[src/rtl/window_dispatcher_pkg.sv]
// Shared constants, helpers and FSM state type for the window dispatcher.
// The DEF_* values are the default geometry; the modules derive their own widths from their parameters.
package cnn_pr_pkg;

    function automatic int unsigned clog2(input int unsigned v);
        int unsigned r;
        r = 0;
        for (int unsigned i = 0; i < 32; i++) begin
            if ((64'd1 << i) < 64'(v)) r = i + 1;
        end
        return r;
    endfunction

    function automatic int unsigned win_idx_w(input int unsigned n);
        return (n > 1) ? clog2(n) : 1;
    endfunction

    localparam int unsigned DEF_DATA_WIDTH  = 8;
    localparam int unsigned DEF_IF_WIDTH    = 34;
    localparam int unsigned DEF_BLOCK_WIDTH = 10;
    localparam int unsigned DEF_OVERLAP     = 2;
    localparam int unsigned DEF_NUM_LANE    = 4;
    localparam int unsigned DEF_FIFO_DEPTH  = 4;
    localparam int unsigned DEF_HELP_THRESH = 2;

    localparam int unsigned STRIDE    = DEF_BLOCK_WIDTH - DEF_OVERLAP;
    localparam int unsigned NUM_WIN   = (DEF_IF_WIDTH - DEF_OVERLAP) / STRIDE;
    localparam int unsigned WIN_IDX_W = win_idx_w(NUM_WIN);
    localparam int unsigned ENTRY_W   = 1 + WIN_IDX_W + DEF_BLOCK_WIDTH * DEF_DATA_WIDTH;
    localparam int unsigned CNT_W     = clog2(DEF_FIFO_DEPTH + 1);

    typedef enum logic [0:0] {
        IDLE,
        DISPATCH
    } state_t;

endpackage

[src/rtl/window_dispatcher_if.sv]
// Row-input and lane-output handshake bundle of the window dispatcher.
interface window_dispatcher_if import cnn_pr_pkg::*; #(
    parameter int unsigned DATA_WIDTH  = DEF_DATA_WIDTH,
    parameter int unsigned IF_WIDTH    = DEF_IF_WIDTH,
    parameter int unsigned BLOCK_WIDTH = DEF_BLOCK_WIDTH,
    parameter int unsigned OVERLAP     = DEF_OVERLAP,
    parameter int unsigned NUM_LANE    = DEF_NUM_LANE
);
    localparam int unsigned STRIDE_L  = BLOCK_WIDTH - OVERLAP;
    localparam int unsigned NUM_WIN_L = (IF_WIDTH - OVERLAP) / STRIDE_L;
    localparam int unsigned ENTRY_W_L = 1 + win_idx_w(NUM_WIN_L) + BLOCK_WIDTH * DATA_WIDTH;

    logic                            in_valid;
    logic                            in_ready;
    logic [IF_WIDTH*DATA_WIDTH-1:0]  in_data;
    logic [NUM_WIN_L-1:0]            in_mask;
    logic [NUM_LANE-1:0]             out_valid;
    logic [NUM_LANE-1:0]             out_ready;
    logic [NUM_LANE*ENTRY_W_L-1:0]   out_data;

    modport master (
        output in_valid, in_data, in_mask, out_ready,
        input  in_ready, out_valid, out_data
    );

    modport slave (
        input  in_valid, in_data, in_mask, out_ready,
        output in_ready, out_valid, out_data
    );
endinterface

[src/rtl/window_dispatcher_lane_fifo.sv]
// First-word-fall-through synchronous FIFO with occupancy output; en_i freezes all state.
module lane_fifo import cnn_pr_pkg::*; #(
    parameter  int unsigned WIDTH = 8,
    parameter  int unsigned DEPTH = 4,
    localparam int unsigned CW    = clog2(DEPTH + 1)
) (
    input  logic             clk,
    input  logic             rst,
    input  logic             en_i,
    input  logic             push_i,
    input  logic [WIDTH-1:0] data_i,
    input  logic             pop_i,
    output logic [WIDTH-1:0] data_o,
    output logic             valid_o,
    output logic [CW-1:0]    count_o
);
    localparam int unsigned PTR_W = (DEPTH > 1) ? clog2(DEPTH) : 1;

    logic [WIDTH-1:0] mem_q [DEPTH];
    logic [PTR_W-1:0] wr_ptr_q, rd_ptr_q;
    logic [CW-1:0]    count_q;
    logic             do_push, do_pop;

    function automatic logic [PTR_W-1:0] ptr_next(input logic [PTR_W-1:0] p);
        return (32'(p) == DEPTH - 1) ? '0 : p + 1'b1;
    endfunction

    assign do_pop  = pop_i && (count_q != '0);
    assign do_push = push_i && (32'(count_q) != DEPTH);

    always_ff @(posedge clk or posedge rst) begin
        if (rst) begin
            for (int unsigned i = 0; i < DEPTH; i++) mem_q[i] <= '0;
            wr_ptr_q <= '0;
            rd_ptr_q <= '0;
            count_q  <= '0;
        end else if (en_i) begin
            if (do_push) begin
                mem_q[wr_ptr_q] <= data_i;
                wr_ptr_q        <= ptr_next(wr_ptr_q);
            end
            if (do_pop) rd_ptr_q <= ptr_next(rd_ptr_q);
            case ({do_push, do_pop})
                2'b10:   count_q <= count_q + 1'b1;
                2'b01:   count_q <= count_q - 1'b1;
                default: count_q <= count_q;
            endcase
        end
    end

    assign data_o  = mem_q[rd_ptr_q];
    assign valid_o = (count_q != '0);
    assign count_o = count_q;
endmodule

[src/rtl/window_dispatcher.sv]
// Cuts a latched row into overlapping windows and dispatches valid ones, lowest index first,
// into per-lane FIFOs, diverting to the partner lane when the home lane runs ahead.
module window_dispatcher import cnn_pr_pkg::*; #(
    parameter int unsigned DATA_WIDTH  = DEF_DATA_WIDTH,
    parameter int unsigned IF_WIDTH    = DEF_IF_WIDTH,
    parameter int unsigned BLOCK_WIDTH = DEF_BLOCK_WIDTH,
    parameter int unsigned OVERLAP     = DEF_OVERLAP,
    parameter int unsigned NUM_LANE    = DEF_NUM_LANE,
    parameter int unsigned FIFO_DEPTH  = DEF_FIFO_DEPTH,
    parameter int unsigned HELP_THRESH = DEF_HELP_THRESH
) (
    input  logic                 clk,
    input  logic                 rst,
    input  logic                 clk_en,
    input  logic                 help_en,
    window_dispatcher_if.slave   bus,
    output logic                 row_done,
    output logic                 busy,
    output logic [15:0]          help_cnt
);
    localparam int unsigned STRIDE_L    = BLOCK_WIDTH - OVERLAP;
    localparam int unsigned NUM_WIN_L   = (IF_WIDTH - OVERLAP) / STRIDE_L;
    localparam int unsigned WIN_IDX_W_L = win_idx_w(NUM_WIN_L);
    localparam int unsigned WIN_W       = BLOCK_WIDTH * DATA_WIDTH;
    localparam int unsigned ENTRY_W_L   = 1 + WIN_IDX_W_L + WIN_W;
    localparam int unsigned ROW_W       = IF_WIDTH * DATA_WIDTH;
    localparam int unsigned CNT_W_L     = clog2(FIFO_DEPTH + 1);
    localparam int unsigned LANE_W      = (NUM_LANE > 1) ? clog2(NUM_LANE) : 1;

    state_t                  state_q;
    logic [ROW_W-1:0]        row_q;
    logic [NUM_WIN_L-1:0]    mask_q;
    logic                    row_done_q;
    logic [15:0]             help_cnt_q;

    logic [WIN_IDX_W_L-1:0]  win_idx;
    logic [LANE_W-1:0]       home, partner, tgt;
    logic                    helped, tgt_full;
    logic [WIN_W-1:0]        win_data;
    logic [ENTRY_W_L-1:0]    entry;
    logic [NUM_WIN_L-1:0]    mask_d;
    logic [NUM_LANE-1:0]     push, fifo_valid;
    logic [CNT_W_L-1:0]      lane_cnt  [NUM_LANE];
    logic [ENTRY_W_L-1:0]    lane_data [NUM_LANE];

    // Descending scan so the lowest set bit wins.
    always_comb begin
        win_idx = '0;
        for (int unsigned i = NUM_WIN_L; i > 0; i--) begin
            if (mask_q[i-1]) win_idx = WIN_IDX_W_L'(i - 1);
        end
    end

    always_comb begin
        home     = LANE_W'(32'(win_idx) % NUM_LANE);
        partner  = LANE_W'((32'(home) + NUM_LANE / 2) % NUM_LANE);
        helped   = help_en
                   && (32'(lane_cnt[home]) >= 32'(lane_cnt[partner]) + HELP_THRESH)
                   && (32'(lane_cnt[partner]) != FIFO_DEPTH);
        tgt      = helped ? partner : home;
        tgt_full = (32'(lane_cnt[tgt]) == FIFO_DEPTH);
        win_data = row_q[ROW_W - 1 - 32'(win_idx) * STRIDE_L * DATA_WIDTH -: WIN_W];
        entry    = {helped, win_idx, win_data};
        mask_d   = mask_q & ~(NUM_WIN_L'(1) << win_idx);
        for (int unsigned l = 0; l < NUM_LANE; l++) begin
            push[l] = clk_en && (state_q == DISPATCH) && !tgt_full && (tgt == LANE_W'(l));
        end
    end

    always_ff @(posedge clk or posedge rst) begin
        if (rst) begin
            state_q    <= IDLE;
            row_q      <= '0;
            mask_q     <= '0;
            row_done_q <= 1'b0;
            help_cnt_q <= '0;
        end else if (clk_en) begin
            row_done_q <= 1'b0;
            case (state_q)
                IDLE: begin
                    if (bus.in_valid) begin
                        row_q  <= bus.in_data;
                        mask_q <= bus.in_mask;
                        if (bus.in_mask == '0) row_done_q <= 1'b1;
                        else                   state_q    <= DISPATCH;
                    end
                end
                DISPATCH: begin
                    if (!tgt_full) begin
                        mask_q <= mask_d;
                        if (helped && (help_cnt_q != '1)) help_cnt_q <= help_cnt_q + 16'd1;
                        if (mask_d == '0) begin
                            row_done_q <= 1'b1;
                            state_q    <= IDLE;
                        end
                    end
                end
                default: state_q <= IDLE;
            endcase
        end
    end

    for (genvar l = 0; l < NUM_LANE; l++) begin : g_lane
        lane_fifo #(
            .WIDTH (ENTRY_W_L),
            .DEPTH (FIFO_DEPTH)
        ) u_fifo (
            .clk     (clk),
            .rst     (rst),
            .en_i    (clk_en),
            .push_i  (push[l]),
            .data_i  (entry),
            .pop_i   (bus.out_ready[l]),
            .data_o  (lane_data[l]),
            .valid_o (fifo_valid[l]),
            .count_o (lane_cnt[l])
        );
    end

    always_comb begin
        bus.out_data = '0;
        for (int unsigned l = 0; l < NUM_LANE; l++) begin
            bus.out_data[l*ENTRY_W_L +: ENTRY_W_L] = lane_data[l];
        end
    end

    assign bus.in_ready  = clk_en && (state_q == IDLE);
    assign bus.out_valid = clk_en ? fifo_valid : '0;
    assign row_done      = row_done_q;
    assign busy          = (state_q == DISPATCH);
    assign help_cnt      = help_cnt_q;
endmodule

[src/flat_wrapper.sv]
// flat-port wrapper written by rule: the top's interface ports become plain ports
module window_dispatcher_flat import cnn_pr_pkg::*;
#(
    parameter int unsigned DATA_WIDTH  = DEF_DATA_WIDTH,
    parameter int unsigned IF_WIDTH    = DEF_IF_WIDTH,
    parameter int unsigned BLOCK_WIDTH = DEF_BLOCK_WIDTH,
    parameter int unsigned OVERLAP     = DEF_OVERLAP,
    parameter int unsigned NUM_LANE    = DEF_NUM_LANE,
    parameter int unsigned FIFO_DEPTH  = DEF_FIFO_DEPTH,
    parameter int unsigned HELP_THRESH = DEF_HELP_THRESH
)
  (clk, rst, clk_en, help_en, row_done, busy, help_cnt, bus_in_valid, bus_in_data, bus_in_mask, bus_out_ready, bus_in_ready, bus_out_valid, bus_out_data);
  window_dispatcher_if #(.DATA_WIDTH(DATA_WIDTH), .IF_WIDTH(IF_WIDTH), .BLOCK_WIDTH(BLOCK_WIDTH), .OVERLAP(OVERLAP), .NUM_LANE(NUM_LANE)) bus_i ();
  input  logic clk;
  input  logic rst;
  input  logic clk_en;
  input  logic help_en;
  output logic row_done;
  output logic busy;
  output logic [15:0] help_cnt;
  input wire logic [$bits(bus_i.in_valid)-1:0] bus_in_valid;
  input wire logic [$bits(bus_i.in_data)-1:0] bus_in_data;
  input wire logic [$bits(bus_i.in_mask)-1:0] bus_in_mask;
  input wire logic [$bits(bus_i.out_ready)-1:0] bus_out_ready;
  output wire logic [$bits(bus_i.in_ready)-1:0] bus_in_ready;
  output wire logic [$bits(bus_i.out_valid)-1:0] bus_out_valid;
  output wire logic [$bits(bus_i.out_data)-1:0] bus_out_data;
  assign bus_i.in_valid = bus_in_valid;
  assign bus_i.in_data = bus_in_data;
  assign bus_i.in_mask = bus_in_mask;
  assign bus_i.out_ready = bus_out_ready;
  assign bus_in_ready = bus_i.in_ready;
  assign bus_out_valid = bus_i.out_valid;
  assign bus_out_data = bus_i.out_data;
  window_dispatcher #(.DATA_WIDTH(DATA_WIDTH), .IF_WIDTH(IF_WIDTH), .BLOCK_WIDTH(BLOCK_WIDTH), .OVERLAP(OVERLAP), .NUM_LANE(NUM_LANE), .FIFO_DEPTH(FIFO_DEPTH), .HELP_THRESH(HELP_THRESH)) u_core (.clk(clk), .rst(rst), .clk_en(clk_en), .help_en(help_en), .bus(bus_i), .row_done(row_done), .busy(busy), .help_cnt(help_cnt));
endmodule
[config.mk]
export PLATFORM = ihp-sg13g2
export DESIGN_NAME = window_dispatcher_flat
export DESIGN_NICKNAME = d
export VERILOG_FILES = /design/src/rtl/window_dispatcher_pkg.sv /design/src/rtl/window_dispatcher_if.sv /design/src/rtl/window_dispatcher_lane_fifo.sv /design/src/rtl/window_dispatcher.sv /design/src/flat_wrapper.sv
export SDC_FILE = /design/constraint.sdc
export NUM_CORES = 2
export LEC_CHECK = 0
export BUFFER_PORTS_ARGS = -buffer_cell sg13g2_buf_2
export CORE_AREA = 18 18 505 508
export DETAILED_ROUTE_END_ITERATION = 8
export DIE_AREA = 0 0 523 526
export PLACE_DENSITY = 0.88
export SLEW_MARGIN = 20
export SYNTH_ARGS = -nofsm -noshare
export SYNTH_HDL_FRONTEND = slang
export SYNTH_SLANG_ARGS = --single-unit
[constraint.sdc]
create_clock -name clk -period 44 [get_ports clk]
set_clock_uncertainty 0.05 [all_clocks]
set_input_delay 6.6 -clock clk [delete_from_list [all_inputs] [get_ports clk]]
set_output_delay 6.6 -clock clk [all_outputs]
set_load 0.05 [all_outputs]
After elaboration in Yosys (flattened, before gate mapping). Cells that the tools add are included.

Shift operators: 2. Bitwise operators: 15. Reductions and logical operators: 49. Mux-type cells: 64. $lt $le $gt $ge: 16. Equal/unequal tests: 28. Add/subtract/negate cells: 20.

Operators by type and width (count): $bwmux W332 (4); $mux W83 (12); $bmux W83 S2 (4); $demux W83 S2 (4); $shiftx A351 B33 Y80 (1); $ge A3 B3 Y1 const B (11); $not A2 Y3 (11); $ge A3 B32 Y1 (1); $eq A2 B2 Y1 const B (14); $mux W2 (13); $pmux W3 S2 (4); $reduce_and A2 Y1 (12); $logic_and A1 B1 Y1 (22); $bmux W3 S2 (3); $mux W3 (6); $add A16 B1 Y16 const B (1); $add A2 B1 Y2 const B (8); $ne A16 B16 Y1 const B (1); $ne A3 B3 Y1 const B (5); $add A3 B1 Y3 const B (4); $lt A3 B1 Y1 const B (4); $mux W4 (3); $reduce_bool A3 Y1 (4); $sub A3 B1 Y3 const B (4); 19 further kinds (38).

Register bits: 1650. Word-level logic and storage cells: 227.

Depth between registers and ports, before layout.
Word-level depth: 26. Mapped depth: 16. Gate-level depth less buffers: 8.

Modules after synthesis. From an unflattened synthesis, not the netlist that was laid out.

Cells, all modules: 4612. Area, all modules: 133764.6 µm².

Modules (own cells, without submodules): lane_fifo (sequential area each 16607.2 µm², instances 4, cells each 861, area each 27272.2 µm²); window_dispatcher (sequential area each 14402.7 µm², instances 1, cells each 1168, area each 24675.6 µm²).

Worst setup path before layout. Ideal clock, no wire load.

Path type: input-to-output. Start point: in clk_en. End point: out bus_in_ready. Arrival: 7.229 ns. Stages on the path: 4. Buffers on the path: 2. Setup slack: 30.121 ns. Cells stage by stage: buf_1 -> inv_1 -> buf_1 -> nor2_1.

Longest elaborated chain between the ends: 1.

Ends and longest elaborated chain: start: declaration (RTL line flat_wrapper.sv:16) `input logic clk_en;`; $logic_and A1 B1 Y1 (RTL line window_dispatcher.sv:127) `assign bus.in_ready = clk_en && (state_q == IDLE);`; end: declaration (RTL line flat_wrapper.sv:25) `output wire logic [$bits(bus_i.in_ready)-1:0] bus_in_ready;`.

No other way between the ends.

Final worst setup path.
Start point: in clk_en. End point: out bus_out_valid[1].

Longest elaborated chain between the ends: 1.

Ends and longest elaborated chain: $mux W4 (RTL line window_dispatcher.sv:128) `assign bus.out_valid = clk_en ? fifo_valid : '0;`; end: declaration (RTL line flat_wrapper.sv:26) `output wire logic [$bits(bus_i.out_valid)-1:0] bus_out_valid;`.

No other way between the ends.

==> run_results.csv <==
group,metric,value,unit
cts,tritoncts,"built",
critical_path,cp.arrival,7.48,ns
sta,min_period_over_period,0.3212,
routing,vias,55296,
die,start_util,0.5852,
synth,ys_types,38,
synth,synth_ff_type,"dfrbpq_1",
run_status,status,"finished with violations",
routing,dr_wl_metal3,143400,um
placed_design,port_buffers,639,
critical_path,critPathRequiredTime,37.35,ns
die,rows,129,
die,taps,0,
grt,track_usage,0.1415,
sta,slew_headroom,0.4730,
critical_path,crit_fanout,7,
sta,drv_fanout,1,
cells_and_area,num_antenna_cells,0,
cts,cts_setup_buffers,0,
placed_design,dp_cells,7135,
cells_and_area,nets,7678,
sta,rsz0062_at_grt,"no",
sta,hold_viol_final,0,
critical_path,critPathTopFamily,"buffers and inverters",
routing,ant_nets,0,
critical_path,path_class,"in2out",
synth,ys_ff_latch,1650,
routing,drc_errors,0,
placed_design,dp_hpwl,229000,um
synth,yosys.area_share.xor_xnor,0.003867,
cells_and_area,final_cell_mix,"dfrbpq_1 (1650), o21ai_1 (1359), nand2_1 (1233)",
grt,grt_first_pass_wirelength,456500,um
routing,detail_route.first_pass.iterations,5,
critical_path,startpoint_type,"input port",
synth,syn_area_per_cell,22.75,um^2
min_path,min-delay-start,"u_core.g_lane[1].u_fifo.rd_ptr_q[1]$_DFFE_PP0P_",
run_status,violations,"max-fanout violations",
synth,synth_fp_nets,6390,
min_path,hold_path_class,"reg2reg",
routing,via_per_inst,7.465,
die,die-area,275100,um^2
critical_path,reg2reg_from,"u_core.mask_q[1]$_DFFE_PP0P_",
cells_and_area,post-route-util,0.6396,
cts,numCtsBuffers,256,
cts,cts_sinks,1650,
critical_path,critical_path.cell_chain,"buf_2 > inv_1 > buf_1 > nor2_1 > buf_2",
synth,synth_cells,6105,
cts,clk_pin_slew_worst_paths,0.02,ns
sta,tightest_slew,1.321,ns
die,die_y,526,um
power,cellPowerDensity,43.21,nW/um^2
power,p_leak,6704,nW
routing,routedWlPerCell,42.18,um
synth,synth_comb_area_leader,"multiplexers",
sta,fmax,70.76,MHz
critical_path,crit_start,"clk_en",
grt,overflow,0,
cells_and_area,final_common_cell,"dfrbpq_1",
routing,wl_metal4,18320,um
placed_design,placed_area,139500,um^2
cts,htree_levels,5,
job,drv_cap,0,
routing,wl_metal2,150600,um
cts,postCtsResizedCells,0,
grt,grt_pass1_vias,55109,
cells_and_area,area_growth,9.281,%
cells_and_area,drive_gt1_frac,0.1414,
cts,clock_path_buffers,4,
sta,timing.setup.tns,0,ns
sta,finalSetupViolations,0,
critical_path,critPathMaxStageDelay,0.22,ns
cells_and_area,fillers,9854,
critical_path,worst-path-buf-inv,4,
grt,antenna_found_initial,0,
die,die_x,523,um
critical_path,worstSetupEndpointType,"output port",
die,io_pins,640,
power,power,6.559,mW
cts,clockRootBuffer,"buf_16",
synth,yosys_warnings,1,
synth,synth-seq-area-share,0.5820,
critical_path,cpMostUsedCell,"buf_2",
die,core,237300,um^2
synth,syn_area,138900,um^2
cts,postCtsHoldBufs,0,
cells_and_area,finalInstanceArea,151800,um^2
routing,routed_wl,312400,um
sta,report.final.slew_viol_count,0,
synth,synth_compound_area_frac,0.1046,
cells_and_area,stdcell_count,7407,
power,ir_drop,0.0007799,V
synth,muxShareOfSynthArea,0.1279,
routing,drt_iter0_drc,4253,
cts,clock_latency,0.45,ns
synth,synth-simple-area-share,0.08485,
grt,grt_max_degree,17,
placed_design,gp_congestion,0.6079,
sta,min_period,14.13,ns
critical_path,crit_slowest_cell,"nor2_1",
flip-flops by register name (all words and copies together), names as in the netlist:
name / count
u_core.mask_q: 4
u_core.g_lane.u_fifo.rd_ptr_q: 8
u_core.g_lane.u_fifo.mem_q: 1328
u_core.row_done: 1
u_core.g_lane.u_fifo.count_o: 12
u_core.g_lane.u_fifo.wr_ptr_q: 8
u_core.row_q: 272
u_core.help_cnt: 16
u_core.busy: 1
cell type report:
class / count / area [um^2] / share of cell area
sequential: 1650 / 80830 / 0.5325
multi-input combinational: 3694 / 44620 / 0.2939
timing repair buffer: 1703 / 13520 / 0.08907
clock buffer: 272 / 12340 / 0.08128
inverter: 88 / 482.6 / 0.003180
metrics by stage:
stage | setup slack [ns] | hold slack (ns)
5_1_grt | 29.79 | 0.2365
2_1_floorplan | 9.553 | 0.2041
4_1_cts | 29.86 | 0.2259
3_3_place_gp | 29.89 | 0.2130
3_5_place_dp | 29.88 | 0.2165
6_report | 29.87 | 0.2282
kinds of logic (layout without fill, tap and decap cells):
| family | Yosys count | count (layout) |
|---|---|---|
| AOI/OAI and AO/OA | 1538 | 1538 |
| muxes | 613 | 613 |
| and+or+nand+nor | 1506 | 1506 |
| buffers and inverters | 761 | 2063 |
| xor gates and xnor gates | 37 | 37 |
| DFF | 1650 | 1650 |
cells in the mapped netlist, types with 2 or more instances:
cell type | number | area share
dfrbpq_1 | 1650 | 0.58
or4_1 | 2 | 0.00021
nor3_2 | 2 | 0.00024
xnor2_1 | 32 | 0.0033
nor2_1 | 26 | 0.0014
nand2_2 | 119 | 0.0093
buf_4 | 115 | 0.012
nor3_1 | 16 | 0.0010
mux4_1 | 333 | 0.091
mux2_1 | 280 | 0.037
a221oi_1 | 73 | 0.0076
nor2_2 | 7 | 0.00055
a21o_1 | 5 | 0.00046
o21ai_1 | 1359 | 0.089
or3_1 | 6 | 0.00055
a22oi_1 | 85 | 0.0066
inv_1 | 86 | 0.0034
nand4_1 | 13 | 0.0010
and4_1 | 4 | 0.00042
or2_1 | 3 | 0.00020
nand2_1 | 1233 | 0.064
buf_16 | 150 | 0.049
buf_1 | 148 | 0.0077
inv_2 | 2 | 0.00010
and2_1 | 14 | 0.00091
nor4_1 | 3 | 0.00024
xor2_1 | 5 | 0.00052
and3_1 | 4 | 0.00037
buf_8 | 73 | 0.012
nand3b_1 | 11 | 0.0010
buf_2 | 187 | 0.012
a21oi_1 | 15 | 0.00098
nand2b_2 | 4 | 0.00042
nand2b_1 | 15 | 0.00098
nor2b_1 | 5 | 0.00033
nand3_1 | 18 | 0.0012
worst paths after layout:
path / end / slack, ns / cells past startpoint
worst max-delay path: bus_out_valid[1] / 29.87 / 5
worst max register to register: u_core.g_lane[2].u_fifo.mem_q[42]$_DFFE_PP0P_ / 40.03 / 17
worst min register to register: u_core.g_lane[1].u_fifo.rd_ptr_q[1]$_DFFE_PP0P_ / 0.23 / 1
min in group asynchronous: u_core.row_q[152]$_DFFE_PP0P_ / 6.56 / 3
worst min-delay path: u_core.g_lane[1].u_fifo.rd_ptr_q[1]$_DFFE_PP0P_ / 0.23 / 1
max in group asynchronous: u_core.g_lane[0].u_fifo.mem_q[143]$_DFFE_PP0P_ / 34.98 / 12
power breakdown:
part	internal [mW]	switching, mW
clock network	0.898	0.455
registers	2.83	0.240
logic	0.757	1.37
total	4.49	2.06
routing by layer:
metal,vias up,track usage,part of all wire
Metal5,-,0,0.00033
Metal4,18,0.009901,0.059
Metal3,2422,0.2319,0.46
Metal2,27231,0.3336,0.48
Metal1,25625,-,-
No activity file was read; power rests on OpenSTA's default activity.
